===== config.mk =====
export PLATFORM = ihp-sg13g2
export DESIGN_NAME = instr_encoder
export DESIGN_NICKNAME = d
export VERILOG_FILES = /design/src/rtl/instr_encoder_pkg.sv /design/src/rtl/enc_fifo.sv /design/src/rtl/instr_encoder.sv
export SDC_FILE = /design/constraint.sdc
export NUM_CORES = 1
export LEC_CHECK = 0
export ABC_CLOCK_PERIOD_IN_PS = 3800
export BUFFER_PORTS_ARGS = -buffer_cell sg13g2_buf_2
export CAP_MARGIN = 20
export CORE_MARGIN = 30
export CORE_UTILIZATION = 60
export CTS_CLUSTER_SIZE = 6
export DETAILED_ROUTE_END_ITERATION = 8
export PLACE_DENSITY = 0.87
export REMOVE_ABC_BUFFERS = 1
export SLEW_MARGIN = 20
export SYNTH_ARGS = -nofsm -noshare
export SYNTH_HDL_FRONTEND = slang
export SYNTH_HIERARCHICAL = 1
export SYNTH_SLANG_ARGS = --single-unit
export TNS_END_PERCENT = 1

===== constraint.sdc =====
create_clock -name clk -period 3.8 [get_ports clk]
set_input_delay 0.19 -clock clk [delete_from_list [all_inputs] [get_ports clk]]
set_output_delay 0.19 -clock clk [all_outputs]
set_load 0.02 [all_outputs]

===== src/rtl/instr_encoder_pkg.sv =====
// Shared op list, RV32I opcode/funct constants and encode helpers for instr_encoder.
// imm_in_range exists only when IMM_RANGE_CHECK_EN is defined.
package instr_encoder_pkg;

  typedef enum logic [4:0] {
    OP_NOP, OP_ADD, OP_SUB, OP_SLL, OP_SLT, OP_SLTU, OP_XOR, OP_SRL, OP_SRA,
    OP_OR, OP_AND, OP_ADDI, OP_LW, OP_SW, OP_BEQ, OP_BNE, OP_BLT, OP_BLTU,
    OP_JALR, OP_JAL, OP_AUIPC
  } op_e;

  typedef enum logic [1:0] {ST_IDLE, ST_LOAD, ST_DRAIN} state_e;

  typedef enum logic [2:0] {FMT_NONE, FMT_R, FMT_I, FMT_S, FMT_B, FMT_J, FMT_U} fmt_e;

  localparam logic [6:0] OPC_R      = 7'b0110011;
  localparam logic [6:0] OPC_I_ALU  = 7'b0010011;
  localparam logic [6:0] OPC_LOAD   = 7'b0000011;
  localparam logic [6:0] OPC_STORE  = 7'b0100011;
  localparam logic [6:0] OPC_BRANCH = 7'b1100011;
  localparam logic [6:0] OPC_JALR   = 7'b1100111;
  localparam logic [6:0] OPC_JAL    = 7'b1101111;
  localparam logic [6:0] OPC_AUIPC  = 7'b0010111;

  localparam logic [2:0] F3_ADD  = 3'b000;
  localparam logic [2:0] F3_SLL  = 3'b001;
  localparam logic [2:0] F3_SLT  = 3'b010;
  localparam logic [2:0] F3_SLTU = 3'b011;
  localparam logic [2:0] F3_XOR  = 3'b100;
  localparam logic [2:0] F3_SR   = 3'b101;
  localparam logic [2:0] F3_OR   = 3'b110;
  localparam logic [2:0] F3_AND  = 3'b111;
  localparam logic [2:0] F3_W    = 3'b010;
  localparam logic [2:0] F3_BEQ  = 3'b000;
  localparam logic [2:0] F3_BNE  = 3'b001;
  localparam logic [2:0] F3_BLT  = 3'b100;
  localparam logic [2:0] F3_BLTU = 3'b110;

  localparam logic [6:0]  F7_BASE  = 7'b0000000;
  localparam logic [6:0]  F7_ALT   = 7'b0100000;
  localparam logic [31:0] NOP_WORD = 32'h0000_0013;

  function automatic fmt_e op_fmt(input logic [4:0] op);
    fmt_e f;
    f = FMT_NONE;
    case (op)
      OP_ADD, OP_SUB, OP_SLL, OP_SLT, OP_SLTU,
      OP_XOR, OP_SRL, OP_SRA, OP_OR, OP_AND:   f = FMT_R;
      OP_ADDI, OP_LW, OP_JALR:                 f = FMT_I;
      OP_SW:                                   f = FMT_S;
      OP_BEQ, OP_BNE, OP_BLT, OP_BLTU:         f = FMT_B;
      OP_JAL:                                  f = FMT_J;
      OP_AUIPC:                                f = FMT_U;
      default:                                 f = FMT_NONE;
    endcase
    return f;
  endfunction

  // Unknown op codes and nop both fall through to the canonical nop word.
  function automatic logic [31:0] encode(input logic [4:0] op, input logic [4:0] rd,
                                         input logic [4:0] rs1, input logic [4:0] rs2,
                                         input logic [31:0] imm);
    logic [6:0]  opc;
    logic [2:0]  f3;
    logic [6:0]  f7;
    logic [31:0] w;
    opc = OPC_R;
    f3  = F3_ADD;
    f7  = F7_BASE;
    case (op)
      OP_SUB:   f7 = F7_ALT;
      OP_SLL:   f3 = F3_SLL;
      OP_SLT:   f3 = F3_SLT;
      OP_SLTU:  f3 = F3_SLTU;
      OP_XOR:   f3 = F3_XOR;
      OP_SRL:   f3 = F3_SR;
      OP_SRA:   begin f3 = F3_SR; f7 = F7_ALT; end
      OP_OR:    f3 = F3_OR;
      OP_AND:   f3 = F3_AND;
      OP_ADDI:  opc = OPC_I_ALU;
      OP_LW:    begin opc = OPC_LOAD;   f3 = F3_W;    end
      OP_SW:    begin opc = OPC_STORE;  f3 = F3_W;    end
      OP_BEQ:   begin opc = OPC_BRANCH; f3 = F3_BEQ;  end
      OP_BNE:   begin opc = OPC_BRANCH; f3 = F3_BNE;  end
      OP_BLT:   begin opc = OPC_BRANCH; f3 = F3_BLT;  end
      OP_BLTU:  begin opc = OPC_BRANCH; f3 = F3_BLTU; end
      OP_JALR:  opc = OPC_JALR;
      OP_JAL:   opc = OPC_JAL;
      OP_AUIPC: opc = OPC_AUIPC;
      default:  opc = OPC_R;
    endcase
    case (op_fmt(op))
      FMT_R:   w = {f7, rs2, rs1, f3, rd, opc};
      FMT_I:   w = {imm[11:0], rs1, f3, rd, opc};
      FMT_S:   w = {imm[11:5], rs2, rs1, f3, imm[4:0], opc};
      FMT_B:   w = {imm[12], imm[10:5], rs2, rs1, f3, imm[4:1], imm[11], opc};
      FMT_J:   w = {imm[20], imm[10:1], imm[11], imm[19:12], rd, opc};
      FMT_U:   w = {imm[31:12], rd, opc};
      default: w = NOP_WORD;
    endcase
    return w;
  endfunction

`ifdef IMM_RANGE_CHECK_EN
  function automatic logic imm_in_range(input fmt_e fmt, input logic [31:0] imm);
    logic ok;
    case (fmt)
      FMT_I, FMT_S: ok = (imm[31:11] == {21{imm[11]}});
      FMT_B:        ok = (imm[31:12] == {20{imm[12]}}) && !imm[0];
      FMT_J:        ok = (imm[31:20] == {12{imm[20]}}) && !imm[0];
      FMT_U:        ok = (imm[11:0] == 12'h000);
      default:      ok = 1'b1;
    endcase
    return ok;
  endfunction
`endif

endpackage


===== src/rtl/enc_fifo.sv =====
// Synchronous FIFO with occupancy count; DEPTH need not be a power of two.
// Push while full is legal only together with a pop.
module enc_fifo #(
  parameter int DEPTH = 3,
  parameter int W     = 32,
  localparam int CW   = $clog2(DEPTH + 1),
  localparam int PW   = (DEPTH > 1) ? $clog2(DEPTH) : 1
) (
  input  logic          clk,
  input  logic          rst_n,
  input  logic          push,
  input  logic [W-1:0]  wdata,
  input  logic          pop,
  output logic [W-1:0]  rdata,
  output logic          empty,
  output logic          full,
  output logic [CW-1:0] count
);

  logic [W-1:0]  mem [DEPTH];
  logic [PW-1:0] wr_ptr;
  logic [PW-1:0] rd_ptr;

  function automatic logic [PW-1:0] ptr_next(input logic [PW-1:0] p);
    return (p == PW'(DEPTH - 1)) ? '0 : p + 1'b1;
  endfunction

  assign empty = (count == '0);
  assign full  = (count == CW'(DEPTH));
  assign rdata = mem[rd_ptr];

  always_ff @(posedge clk or negedge rst_n) begin
    if (!rst_n) begin
      wr_ptr <= '0;
      rd_ptr <= '0;
      count  <= '0;
    end else begin
      if (push) wr_ptr <= ptr_next(wr_ptr);
      if (pop)  rd_ptr <= ptr_next(rd_ptr);
      case ({push, pop})
        2'b10:   count <= count + 1'b1;
        2'b01:   count <= count - 1'b1;
        default: count <= count;
      endcase
    end
  end

  always_ff @(posedge clk) begin
    if (push) mem[wr_ptr] <= wdata;
  end

endmodule


===== src/rtl/instr_encoder.sv =====
// Encodes request beats to RV32I words and streams them to instruction memory.
// Optional immediate range checking is enabled by defining IMM_RANGE_CHECK_EN.
module instr_encoder
  import instr_encoder_pkg::*;
#(
  parameter logic [31:0] BASE_ADDR  = 32'h0000_0000,
  parameter int          FIFO_DEPTH = 4
) (
  input  logic        clk,
  input  logic        rst_n,
  input  logic        load_start,
  input  logic        in_valid,
  output logic        in_ready,
  input  logic        in_last,
  input  logic [4:0]  in_op,
  input  logic [4:0]  in_rd,
  input  logic [4:0]  in_rs1,
  input  logic [4:0]  in_rs2,
  input  logic [31:0] in_imm,
  output logic        imem_we,
  input  logic        imem_ready,
  output logic [31:0] imem_addr,
  output logic [31:0] imem_wdata,
  output logic        busy,
  output logic        done,
  output logic        err,
  output state_e      state_dbg
);

  // Handshakes: a beat moves on in_valid && in_ready, a word on imem_we && imem_ready;
  // the producer holds its payload stable until the transfer cycle.
  localparam int CW  = $clog2(FIFO_DEPTH + 1);
  localparam int FCW = $clog2(FIFO_DEPTH);

  state_e          state, state_n;
  logic            accept, beat_ok, drain_exit;
  logic            enc_valid;
  logic [31:0]     enc_word;
  logic            fifo_push, fifo_pop, fifo_empty, fifo_full;
  logic [31:0]     fifo_rdata;
  logic [FCW-1:0]  fifo_count;
  logic [CW-1:0]   occ;

  // The encode register counts toward occupancy, so the FIFO holds one word fewer.
  assign occ        = CW'(fifo_count) + CW'(enc_valid);
  assign in_ready   = (state == ST_LOAD) && (occ < CW'(FIFO_DEPTH));
  assign accept     = in_valid && in_ready;
  assign fifo_pop   = !fifo_empty && imem_ready;
  assign fifo_push  = enc_valid && (!fifo_full || fifo_pop);
  assign drain_exit = (state == ST_DRAIN) && (occ == '0);

  assign imem_we    = !fifo_empty;
  assign imem_wdata = fifo_empty ? 32'h0 : fifo_rdata;
  assign busy       = (state != ST_IDLE);
  assign state_dbg  = state;

`ifdef IMM_RANGE_CHECK_EN
  assign beat_ok = imm_in_range(op_fmt(in_op), in_imm);

  always_ff @(posedge clk or negedge rst_n) begin
    if (!rst_n) err <= 1'b0;
    else        err <= accept && !beat_ok;
  end
`else
  assign beat_ok = 1'b1;
  assign err     = 1'b0;
`endif

  always_comb begin
    state_n = state;
    case (state)
      ST_IDLE:  if (load_start) state_n = ST_LOAD;
      ST_LOAD:  if (accept && in_last) state_n = ST_DRAIN;
      ST_DRAIN: if (drain_exit) state_n = ST_IDLE;
      default:  state_n = ST_IDLE;
    endcase
  end

  always_ff @(posedge clk or negedge rst_n) begin
    if (!rst_n) begin
      state <= ST_IDLE;
      done  <= 1'b0;
    end else begin
      state <= state_n;
      done  <= drain_exit;
    end
  end

  // A rejected beat still completes the handshake but never reaches the FIFO.
  always_ff @(posedge clk or negedge rst_n) begin
    if (!rst_n) begin
      enc_valid <= 1'b0;
      enc_word  <= 32'h0;
    end else if (accept && beat_ok) begin
      enc_valid <= 1'b1;
      enc_word  <= encode(in_op, in_rd, in_rs1, in_rs2, in_imm);
    end else if (fifo_push) begin
      enc_valid <= 1'b0;
    end
  end

  always_ff @(posedge clk or negedge rst_n) begin
    if (!rst_n)                            imem_addr <= BASE_ADDR;
    else if (state == ST_IDLE && load_start) imem_addr <= BASE_ADDR;
    else if (fifo_pop)                     imem_addr <= imem_addr + 32'd4;
  end

  enc_fifo #(
    .DEPTH (FIFO_DEPTH - 1),
    .W     (32)
  ) u_fifo (
    .clk   (clk),
    .rst_n (rst_n),
    .push  (fifo_push),
    .wdata (enc_word),
    .pop   (fifo_pop),
    .rdata (fifo_rdata),
    .empty (fifo_empty),
    .full  (fifo_full),
    .count (fifo_count)
  );

endmodule


* After elaboration in Yosys (flattened, before gate mapping) *
Memory sizes are Yosys's and may differ from the RTL's.
Index checks and enable logic that the tools add are counted.

storage, ports and cells
  input port bits = 58
  output and inout port bits = 71
  bits in writable memories = 96
  bits in registers = 74
  logic and storage cells = 96
  memories kept = 2
  bits in read-only memories = 96

memories
  memory            words  width  read ports  clocked after memory_dff  write ports  RTL line                 text
  (name not given)  32     3      1           0                         0            instr_encoder_pkg.sv:45  case (op)
  u_fifo.mem        3      32     1           0                         1            enc_fifo.sv:20           logic [W-1:0] mem [DEPTH];

operators by class
  $add $sub $neg = 6
  mux-type cells = 19
  equal/unequal tests = 35
  order comparisons = 1
  reduce and logical (&&, ||, !) cells = 25

operators by type and width
  cell                     number
  $pmux W32 S6             1
  $mux W32                 3
  $pmux W7 S7              1
  $eq A5 B4 Y1 const B     8
  $add A32 B3 Y32 const B  1
  $eq A5 B5 Y1 const B     5
  $pmux W3 S7              1
  $eq A5 B3 Y1 const B     4
  $eq A2 B2 Y1 const B     5
  $eq A5 B2 Y1 const B     2
  $mux W2                  5
  $reduce_or A2 Y1         5
  $eq A3 B3 Y1 const B     3
  $reduce_bool A2 Y1       4
  $logic_and A1 B1 Y1      7
  $add A2 B1 Y2 const B    3
  $eq A3 B2 Y1 const B     2
  $mux W6                  1
  $pmux W2 S3              1
  $eq A2 B1 Y1 const B     2
  $logic_not A2 Y1         2
  $mux W1                  4
  $ne A2 B2 Y1 const B     2
  $pmux W2 S2              1
  12 further kinds         13

* Longest topological paths before layout *
Gate-level depths: netlist (run 1).

  depth after elaboration = 7
  mapped depth = 11
  gate-level depth less buffers = 8

* Modules after synthesis *
Netlist (run 1), hierarchy kept.

modules (own cells, without submodules)
  module         cells an instance  times used  seq. area each (sq um)  area each (sq um)
  enc_fifo       375                1           4996.9                  8489.5
  instr_encoder  447                1           3184.3                  6870.2

* Worst setup path after synthesis (run 1) *
Ideal clock, no wire load.

  path kind = register -> register
  start point = register u_fifo.count[0]
  end point = memory u_fifo.mem[0][0]
  buffers on the path = 3
  period minus slack after synthesis = 1.431 ns
  arrival = 1.309 ns
  setup time = 0.122 ns
  stages on the path, launching flop included = 11
  required time = 3.678 ns
  slack = 2.369 ns
  cell sequence = dfrbpq_1 nor2_1 buf_4 inv_2 nand2_2 a21oi_1 nor2b_2 and2_2 buf_8 buf_16 mux2_1

on the way
  word-level cells in the longest chain between the ends = 7
  elaborated cells on any way between the ends = 9
  classes of those cells = eq/ne (1); mux (2); reduce/logical (6)

ends and longest elaborated chain
  element                        RTL line             text
  start: declaration             enc_fifo.sv:17       output logic [CW-1:0] count
  start signal: assignment       enc_fifo.sv:41       2'b10: count <= count + 1'b1;
  start signal: assignment       enc_fifo.sv:42       2'b01: count <= count - 1'b1;
  start signal: assignment       enc_fifo.sv:43       default: count <= count;
  $logic_not A2 Y1               enc_fifo.sv:28       assign empty = (count == '0);
  net fifo_empty                 instr_encoder.sv:39  logic fifo_push, fifo_pop, fifo_empty, fifo_full;
  $logic_not A1 Y1               --
  net imem_we                    instr_encoder.sv:20  output logic imem_we,
  $logic_and A1 B1 Y1            instr_encoder.sv:48  assign fifo_pop = !fifo_empty && imem_ready;
  $logic_or A1 B1 Y1             instr_encoder.sv:49  assign fifo_push = enc_valid && (!fifo_full || fifo_pop);
  $logic_and A1 B1 Y1            instr_encoder.sv:49
  net fifo_push                  instr_encoder.sv:39
  $mux W1                        enc_fifo.sv:49       if (push) mem[wr_ptr] <= wdata;
  $mux W1 (not written as such)  enc_fifo.sv:49
  end: declaration               enc_fifo.sv:20

The timed path passes the listed nets, and every way through them passes these cells.

* Final worst setup path (run 1) *
  start point = register u_fifo.rd_ptr[0]
  end point = output imem_wdata[23]

on the way
  word-level cells in the longest chain between the ends = 2

ends and longest elaborated chain
  element                   RTL line             text
  start: declaration        enc_fifo.sv:22       logic [PW-1:0] rd_ptr;
  start signal: assignment  enc_fifo.sv:39       if (pop) rd_ptr <= ptr_next(rd_ptr);
  $mem_v2 Z3 W32            --
  net fifo_rdata[23]        instr_encoder.sv:40  logic [31:0] fifo_rdata;
  $mux W32                  instr_encoder.sv:53  assign imem_wdata = fifo_empty ? 32'h0 : fifo_rdata;
  end: declaration          instr_encoder.sv:23  output logic [31:0] imem_wdata,

The timed path passes the listed nets, and every way through them passes these cells.

==> results of run 1 <==
==> placed cells by master (no fill, tap or decap), drive strengths merged <==
cell type	netlist	routed
nand3	20	20
xor2	16	16
tiehi	1	96
nand4	14	14
nor3	7	7
inv	18	25
nand2b	10	10
nor4	8	8
a21oi	49	49
a22oi	25	25
mux2	100	100
dfrbpq	167	167
buf	66	251
a21o	7	7
nand3b	1	1
dlygate4sd3	0	15
xnor2	14	14
or4	1	1
nor2b	77	77
tielo	1	3
a221oi	7	7
o21ai	67	67
nor2	42	42
and3	6	6
and4	6	6
or3	1	1
nand2	76	76
and2	8	8
or2	7	7
==> cells in the mapped netlist, types with 7 or more instances <==
| library cell | instances | area, um2 |
|---|---|---|
| nor2b_1 | 76 | 689 |
| buf_1 | 34 | 247 |
| nand2b_1 | 10 | 90.7 |
| and2_1 | 7 | 63.5 |
| buf_4 | 8 | 116 |
| xor2_1 | 16 | 232 |
| xnor2_1 | 14 | 203 |
| mux2_1 | 97 | 1760 |
| dfrbpq_1 | 167 | 8180 |
| or2_1 | 7 | 63.5 |
| a21o_1 | 7 | 88.9 |
| nand3_1 | 20 | 181 |
| buf_2 | 15 | 136 |
| inv_1 | 15 | 81.6 |
| a22oi_1 | 25 | 271 |
| nand4_1 | 14 | 152 |
| nor2_1 | 42 | 305 |
| a221oi_1 | 7 | 102 |
| nand2_1 | 74 | 537 |
| o21ai_1 | 67 | 608 |
| a21oi_1 | 49 | 445 |
==> per-stage QoR <==
stage / utilization, % / cells / setup slack, ns / hold WS [ns] / total power [mW]
5_1_grt: 74.2 / 1126 / 1.35 / 0.00332 / 7.46
3_3_place_gp: 67.1 / 1055 / 1.91 / 0.289 / 5.26
4_1_cts: 73.9 / 1122 / 1.57 / 0.000275 / 7.17
6_report: 74.2 / 1126 / 1.58 / 0.0282 / 7.14
3_5_place_dp: 67.1 / 1055 / 1.80 / 0.305 / 5.31
2_1_floorplan: - / 853 / 1.30 / 0.279 / 4.65
==> worst register-to-register path: cells and delay by family, from the launching register on <==
kind | cells | stage delay (ns)
buffers and inverters | 4 | 0.64
and+or+nand+nor | 4 | 0.56
DFF | 1 | 0.26
AOI/OAI and AO/OA | 1 | 0.24
muxes | 1 | 0.21
==> final timing paths <==
check / end / slack (ns) / startpoint / cells past startpoint
setup / recovery: imem_wdata[23] / 1.58 / u_fifo/rd_ptr[0] / 10
hold / removal: state_dbg[1] / 0.03 / in_last / 3
setup reg to reg: u_fifo/mem[0][7] / 1.77 / u_fifo/count[0] / 10
hold reg to reg: state_dbg[0] / 0.31 / state_dbg[1] / 1
max in group asynchronous: enc_word[26] / 2.92 / rst_n / 4
min in group asynchronous: enc_word[2] / 0.05 / rst_n / 1
==> flip-flops by register name, summed over array words and instances, names as in the netlist <==
name	cells
state_dbg	2
imem_addr	30
u_fifo/rd_ptr	2
enc_word	31
enc_valid	1
u_fifo/mem	96
done	1
u_fifo/count	2
u_fifo/wr_ptr	2
==> area by class of cell <==
| cell class | instances | area (um2) |
|---|---|---|
| Sequential cell | 167 | 8180 |
| Timing Repair Buffer | 217 | 1940 |
| Inverter | 18 | 107 |
| Fill cell | 1036 | 6530 |
| Clock buffer | 49 | 1500 |
| Multi-Input combinational cell | 569 | 6280 |
| Clock inverter | 7 | 38.1 |
| Tie cell | 99 | 719 |
==> kinds of logic (layout without fill, tap and decap cells) <==
logic type	Yosys count	in the layout	synth area share, %
flops	167	167	53.3
mux	100	100	11.8
xor+xnor	30	30	2.84
other cells	2	99	0.0945
simple gates	284	284	16.3
compound gates	155	155	9.86
buf+inv	84	291	5.75
==> routing by layer <==
metal   share of wire (%)  track usage, %
Metal2                 55            21.8
Metal3                 41            12.8
Metal4                3.8           0.452
Metal5                  0               0
==> power groups by stage <==
stage	Combinational (mW)	Sequential [mW]	Clock [mW]
5_1_grt	1.92	3.62	1.91
2_1_floorplan	1.12	3.53	0
6_report	1.75	3.57	1.82
3_3_place_gp	1.69	3.57	0
3_5_place_dp	1.72	3.59	0
4_1_cts	1.76	3.57	1.83
==> repair_timing <==
item	4_1_cts	5_1_grt
endpoints found under the hold margin	10	4
setup buffers	0	0
resized for setup	0	0
hold buffers	11	4
==> flow_summary.yaml, run 1 <==
status:
  status: "finished with violations"
  violations: "max-fanout violations"
pwr:
  p_leak_nw: 556
  intPower_mw: 5.36
  switching_power_mw: 1.78
  power_frac_comb_pct: 24.5
  vdd_drop_max_mv: 4.01
  sw_frac_of_total_pct: 24.9
  sequentialPowerShare_pct: 50.0
  power.density_nw_per_um2: 381
  p_clk_share_pct: 25.5
clock_network:
  clk_latency_ns: 0.38
  cts_buffer_depth: 3
  cts_tree: "built"
  numCtsBuffers: 49
  root_buffer: "buf_8"
  cts.htree.levels: 5
  clock_sinks: 167
  path_clk_slew_ns: 0.03
sta:
  min_period_ns: 2.22
  fin_skew_ns: 0.0171
  setup_viol: 0
  slew_headroom_pct: 81.1
  rsz0062_at_grt: "false"
  fmax_mhz: 450
  hold_viol_final: 0
  drv_slew: 0
  final.period_utilization_pct: 58.5
  drv_fanout: 1
  worst_pin_slew_ns: 0.474
  final.setup.tns_ns: 0
die:
  row_count: 42
  coreArea_um2: 25300
  taps: 0
  die_height_um: 220
  start_util_pct: 60.7
  die_x_um: 220
  dieArea_um2: 48400
  pin_count: 129
logic_synthesis:
  syn_avg_cell_area_um2: 18.7
  syn-instance-count: 822
  ys_ff_latch: 167
  synthesis.area_um2: 15400
  ys_warn_count: 4
  yosysSeqAreaShare_pct: 53.3
  synth_cell_types: 40
  synth_ff_type: "dfrbpq_1"
drt:
  wl_um: 31400
  ant_nets: 0
  metal4_length_um: 1180
  metal3WireLength_um: 13000
  dr.pass1.iters: 4
  wire_per_inst_um: 27.9
  via_count: 6706
  routed_via_density: 5.96
  route.detailed.drc: 0
  drt-initial-drc-count: 499
  wl_metal2_um: 17200
cells_and_area:
  syn_to_final_growth_pct: 22.2
  nets: 1179
  design_area_um2: 18800
  num_antenna_cells: 0
  drive_gt1_share_pct: 16.6
setup_path:
  startpoint_type: "flip-flop"
  worst-setup-path-type: "flip-flop to output pin"
  slowest_stage: "dfrbpq_1"
  critical-path-top-delay-family: "buffers and inverters"
  slowest_delay_ns: 0.22
  crit_top_cell: "buf_1"
  cp.arrival_ns: 2.03
  worstPathBufferInverterCount: 7
  path_cells: "buf_1 -> buf_1 -> buf_1 -> buf_1 -> buf_1 -> buf_1 -> a21oi_1 -> o21ai_1 -> nor2b_1 -> buf_2"
  required_ns: 3.61
  end_kind: "output pin"
  path_max_fanout: 8
placement:
  placed_area_um2: 17000
  io_buffers: 125
  gp_congestion: 0.543
  dp_hpwl_um: 23900
grt:
  grt_pass1_wl_um: 47600
  grt_max_degree: 17
  grt_usage_pct: 8.53
  overflow: 0
  grt_pass1_vias: 6806
  antenna_found_initial: 0
flow_run:
  maxCapViolations: 0
min_path:
  hold_path.class: "input port to flip-flop"
No activity file was read; power rests on OpenSTA's default activity.
==> run 2: changes to the inputs <==
Settings changed: ABC_CLOCK_PERIOD_IN_PS 3800 to 2200, CORE_UTILIZATION 60 to 58, PLACE_DENSITY 0.87 to 0.85.
Clock period 3.8 ns to 2.2 ns, I/O delays scaled along.
==> flow_summary.yaml, run 2 (synthesis gave the netlist of run 1 again) <==
status:
  status: "finished with violations"
  violations: "max-fanout violations"
setup_path:
  slowest_stage: "nor2_1"
  path_max_fanout: 8
  critical-path-top-delay-family: "buffers and inverters"
  end_kind: "output pin"
  worstPathBufferInverterCount: 4
  slowest_delay_ns: 0.28
  cp.arrival_ns: 1.73
  startpoint_type: "flip-flop"
  crit_top_cell: "buf_1"
  path_cells: "nor2_1 -> buf_1 -> buf_1 -> buf_1 -> nor2b_1 -> buf_2"
  worst-setup-path-type: "flip-flop to output pin"
  required_ns: 2.09
pwr:
  sequentialPowerShare_pct: 49.1
  power.density_nw_per_um2: 655
  total_power_mw: 12.6
  p_leak_nw: 568
  sw_frac_of_total_pct: 25.8
  intPower_mw: 9.36
  switching_power_mw: 3.25
  p_clk_share_pct: 25.4
  vdd_drop_max_mv: 39.5
  power_frac_comb_pct: 25.4
cells_and_area:
  final_cells: 1157
  layout_common_cells: "dfrbpq_1, buf_2, mux2_1"
  fill_cells: 1013
  layout_commonest_cell: "dfrbpq_1"
  top_register: "u_fifo/mem"
  drive_gt1_share_pct: 16.7
  syn_to_final_growth_pct: 25.3
  nets: 1210
  top_regs: "u_fifo/mem x96, enc_word x31, imem_addr x30"
  fin_util_pct: 74.7
  num_antenna_cells: 0
  design_area_um2: 19200
  largest_reg_flops: 96
clock_network:
  cts_setup_buffers: 0
  cts-resized-gates: 0
  cts_buffer_depth: 3
  root_buffer: "buf_8"
  clk_latency_ns: 0.38
  numCtsBuffers: 49
  clock_sinks: 167
  cts.htree.levels: 5
  cts_tree: "built"
  path_clk_slew_ns: 0.04
drt:
  metal3WireLength_um: 14100
  wl_um: 35200
  routed_via_density: 6.15
  route.detailed.drc: 0
  wl_metal2_um: 19300
  via_count: 7115
  metal4_length_um: 1840
  wire_per_inst_um: 30.5
  ant_nets: 0
  dr.pass1.iters: 4
  drt-initial-drc-count: 548
  dr.max_layer_used: "Metal4"
sta:
  drv_fanout: 1
  slew_headroom_pct: 79.7
  hold_viol_final: 0
  drv_slew: 0
  setup_ws_ns: 0.357
  worst_pin_slew_ns: 0.508
  min_period_ns: 1.84
  setup_viol: 0
  final.period_utilization_pct: 83.8
  fin_skew_ns: 0.0226
  fmax_mhz: 543
  rsz0062_at_grt: "false"
die:
  row_count: 42
  start_util_pct: 59.6
  dieArea_um2: 49600
  pin_count: 129
  taps: 0
  die_height_um: 223
  die_x_um: 223
  coreArea_um2: 25800
grt:
  grt_pass1_vias: 7301
  overflow: 0
  grt_max_degree: 17
  antenna_found_initial: 0
  grt_usage_pct: 9.33
  grt_pass1_wl_um: 52500
min_path:
  hold_path.class: "input port to flip-flop"
placement:
  dp_hpwl_um: 24000
  post-place-ws_ns: 0.379
  placed_area_um2: 17000
  place_inst: 1059
  gp_congestion: 0.530
  io_buffers: 125
flow_run:
  maxCapViolations: 0
-- run 2: final cells by class --
class,instances,area (um2),area share (%)
Clock buffer,49,1500,7.81
Clock inverter,7,38.1,0.198
Inverter,18,107,0.556
Multi-Input combinational cell,569,6280,32.6
Sequential cell,167,8180,42.5
Tie cell,99,719,3.73
Timing Repair Buffer,248,2420,12.6
-- run 2: stage by stage --
stage | hold WS (ns) | setup TNS [ns]
after floorplan | 0.207 | -9.65
after detailed placement | 0.280 | 0
after CTS | 0.00453 | 0
after global routing | 0.00341 | 0
final | 0.0247 | 0
after global placement | 0.278 | 0
-- run 2: timing repair --
action	4_1_cts	5_1_grt
setup endpoints to repair	0	0
endpoints found under the hold margin	28	3
hold buffers	39	3
-- run 2: path summary, 6_finish.rpt --
check | start | to | slack (ns) | depth (start not counted)
worst max-delay path | u_fifo/count[0] | imem_wdata[5] | 0.36 | 6
worst min-delay path | in_imm[4] | enc_word[11] | 0.02 | 3
worst max register to register | u_fifo/count[0] | u_fifo/mem[0][25] | 0.39 | 8
worst min register to register | state_dbg[1] | state_dbg[0] | 0.31 | 1
max in group asynchronous | rst_n | enc_word[9] | 1.19 | 5
min in group asynchronous | rst_n | imem_addr[27] | 0.36 | 2
-- run 2: power groups by stage --
stage / clock [mW] / combinational, mW / sequential (mW)
global route: 3.34 / 3.49 / 6.27
floorplan: 0 / 1.93 / 6.10
finish: 3.21 / 3.21 / 6.19
global placement: 0 / 2.93 / 6.16
CTS: 3.19 / 3.16 / 6.17
detailed placement: 0 / 2.99 / 6.20
-- run 2: layer usage --
metal | GRT usage (%) | up-vias
Metal1 | - | 3536
Metal2 | 24.6 | 3321
Metal3 | 13.4 | 258
Metal4 | 0.597 | 0
Metal5 | 0 | -
-- run 2: tightest hold or removal path: stages --
cell,delay (ns)
buf_2,0.06
a22oi_1,0.10
o21ai_1,0.09
==> run 3: changes to the inputs <==
Settings changed: ABC_AREA set to 1, ABC_CLOCK_PERIOD_IN_PS 2200 to 1600, CORE_UTILIZATION 58 to 52, PLACE_DENSITY 0.85 to 0.8.
Clock period 2.2 ns to 1.6 ns, I/O delays scaled along.
==> flow_summary.yaml, run 3 <==
grt:
  grt_max_degree: 17
  antenna_found_initial: 0
  grt_pass1_wl_um: 53800
  grt_pass1_vias: 7742
  grt_usage_pct: 8.61
  overflow: 0
cells_and_area:
  fill_cells: 1415
  fin_util_pct: 67.0
  nets: 1433
  top_regs: "u_fifo/mem x96, enc_word x31, imem_addr x30"
  syn_to_final_growth_pct: 27.5
  layout_common_cells: "nand2_1, dfrbpq_1, buf_2"
  top_register: "u_fifo/mem"
  num_antenna_cells: 0
  drive_gt1_share_pct: 19.0
  layout_commonest_cell: "nand2_1"
  largest_reg_flops: 96
sta:
  hold_viol_final: 0
  setup_ws_ns: 0.0801
  rsz0062_at_grt: "true"
  setup_viol: 0
  drv_fanout: 1
  worst_pin_slew_ns: 0.376
  final.period_utilization_pct: 95.0
  slew_headroom_pct: 85.0
  min_period_ns: 1.52
  fmax_mhz: 658
  final.setup.tns_ns: 0
  fin_skew_ns: 0.00640
  drv_slew: 0
placement:
  io_buffers: 125
  post-place-ws_ns: 0.0190
  gp_congestion: 0.543
  dp_hpwl_um: 26300
drt:
  wl_metal2_um: 19100
  wire_per_inst_um: 25.6
  metal4_length_um: 1460
  ant_nets: 0
  dr.pass1.iters: 4
  metal3WireLength_um: 14800
  drt-initial-drc-count: 486
  routed_via_density: 5.60
  route.detailed.drc: 0
  via_count: 7732
  wl_um: 35400
setup_path:
  startpoint_type: "flip-flop"
  cp.arrival_ns: 1.77
  r2r-end: "imem_addr[29]"
  end_kind: "flip-flop"
  path_max_fanout: 4
  required_ns: 1.85
  reg2regPathDepth: 9
  worst-setup-path-type: "flip-flop to flip-flop"
  timing.rr.start: "imem_addr[3]"
  r2r_slack_ns: 0.08
pwr:
  sequentialPowerShare_pct: 47.6
  switching_power_mw: 5.12
  p_leak_nw: 740
  power_frac_comb_pct: 28.3
  power.density_nw_per_um2: 924
  p_clk_share_pct: 24.1
  intPower_mw: 12.9
  sw_frac_of_total_pct: 28.4
  vdd_drop_max_mv: 16.7
  total_power_mw: 18.0
logic_synthesis:
  yosysSeqAreaShare_pct: 53.4
  syn_avg_cell_area_um2: 15.3
  synth_top_area_share_pct: 53.4
  synth.most_common_cell: "nand2_1"
  ys_ff_latch: 167
  syn-instance-count: 1004
  synth_cell_types: 30
  synth_area_leaders: "dfrbpq_1, nand2_1, o21ai_1, inv_1, nor2b_1"
  synthesis.area_um2: 15300
  synth_ff_type: "dfrbpq_1"
  yosysTopAreaCell: "dfrbpq_1"
  synth.cells.most_frequent: "nand2_1, dfrbpq_1, o21ai_1, inv_1, nor2_1"
  ys_warn_count: 4
clock_network:
  cts_tree: "built"
  clock_sinks: 167
  cts.htree.levels: 5
  numCtsBuffers: 49
  cts_buffer_depth: 3
  path_clk_slew_ns: 0.03
  root_buffer: "buf_8"
  clk_latency_ns: 0.38
status:
  status: "finished with violations"
  violations: "max-fanout violations"
die:
  die_x_um: 232
  pin_count: 129
  coreArea_um2: 29100
  row_count: 45
  taps: 0
  start_util_pct: 52.5
  dieArea_um2: 53600
  die_height_um: 232
min_path:
  hold_path.class: "input port to flip-flop"
  holdPathStages: 4
  hp-start: "in_imm[22]"
  whs_endpoint: "enc_word[22]"
flow_run:
  maxCapViolations: 0
-- run 3: cell types whose count changed after synthesis, moves of 24 or more --
| cell | change |
|---|---|
| inv_1 | +88 |
| nor2b_1 | -24 |
| o21ai_1 | +52 |
| nand3_1 | +24 |
| nor3_1 | +31 |
| mux2_1 | -96 |
| nand2_2 | +33 |
| nand2_1 | +159 |
-- run 3: cells by family (layout without fill, tap and decap cells) --
family | after synthesis | after routing | share of synthesized area [%]
compound gates | 185 | 185 | 11.2
xor+xnor | 3 | 3 | 0.284
buf+inv | 160 | 439 | 8.82
flops | 167 | 167 | 53.4
mux | 1 | 1 | 0.118
other cells | 2 | 99 | 0.0948
simple gates | 486 | 486 | 26.0
-- run 3: final cells by class --
type                            instances  area, um2  area share [%]
Clock buffer                           49       1500            7.71
Clock inverter                          7       38.1           0.195
Inverter                              110        611            3.13
Multi-Input combinational cell        675       5780            29.6
Sequential cell                       167       8190            42.0
Tie cell                               99        719            3.68
Timing Repair Buffer                  273       2670            13.7
-- run 3: per-layer routing --
metal	track usage, %	part of all wire (%)	up-vias
Metal5	0	0	-
Metal4	0.450	4.1	0
Metal3	13.1	42	218
Metal2	21.9	54	3501
Metal1	-	-	4013
-- run 3: power groups by stage --
stage | Sequential [mW] | Combinational, mW | Clock, mW
2_1_floorplan | 8.48 | 2.96 | 0
3_3_place_gp | 8.54 | 4.77 | 0
3_5_place_dp | 8.59 | 4.88 | 0
4_1_cts | 8.56 | 5.07 | 4.36
5_1_grt | 8.69 | 5.67 | 4.57
6_report | 8.58 | 5.10 | 4.35
-- run 3: per-stage QoR --
step           hold WS (ns)  instance area (um2)  cells
6_report             0.0247                19500   1380
5_1_grt              0.0308                19500   1380
4_1_cts            0.000736                19400   1373
3_5_place_dp          0.254                17200   1271
3_3_place_gp          0.253                17200   1271
2_1_floorplan         0.177                15300   1051
-- run 3: repair_timing --
item                                    in CTS  in global routing
resized for setup                            3                 11
setup buffers                                7                  7
endpoints found under the hold margin       29                  0
pin swaps                                    2                  6
endpoints found under the setup margin      22                 61
hold buffers                                39                  0
-- run 3: worst max-delay path, stage by stage, from the launching register on --
cell and delay (ns):
dfrbpq_1 0.21, nand2_2 0.07, nor2_2 0.06, nand3_1 0.14
nor3_2 0.18, nand4_1 0.20, nor3_1 0.24, nand2_1 0.12
o21ai_1 0.12, nor2_1 0.06
-- run 3: worst max path at each step --
stage	from	end	slack, ns	depth (start not counted)
CTS	imem_addr[7]	imem_addr[28]	0.01	10
global placement	imem_addr[7]	imem_addr[29]	0.05	9
floorplan	u_fifo/count[0]	u_fifo/mem[2][0]	-1.20	6
finish	imem_addr[3]	imem_addr[29]	0.08	9
detailed placement	imem_addr[7]	imem_addr[29]	0.02	9
global route	u_fifo/count[0]	imem_addr[28]	-0.07	11
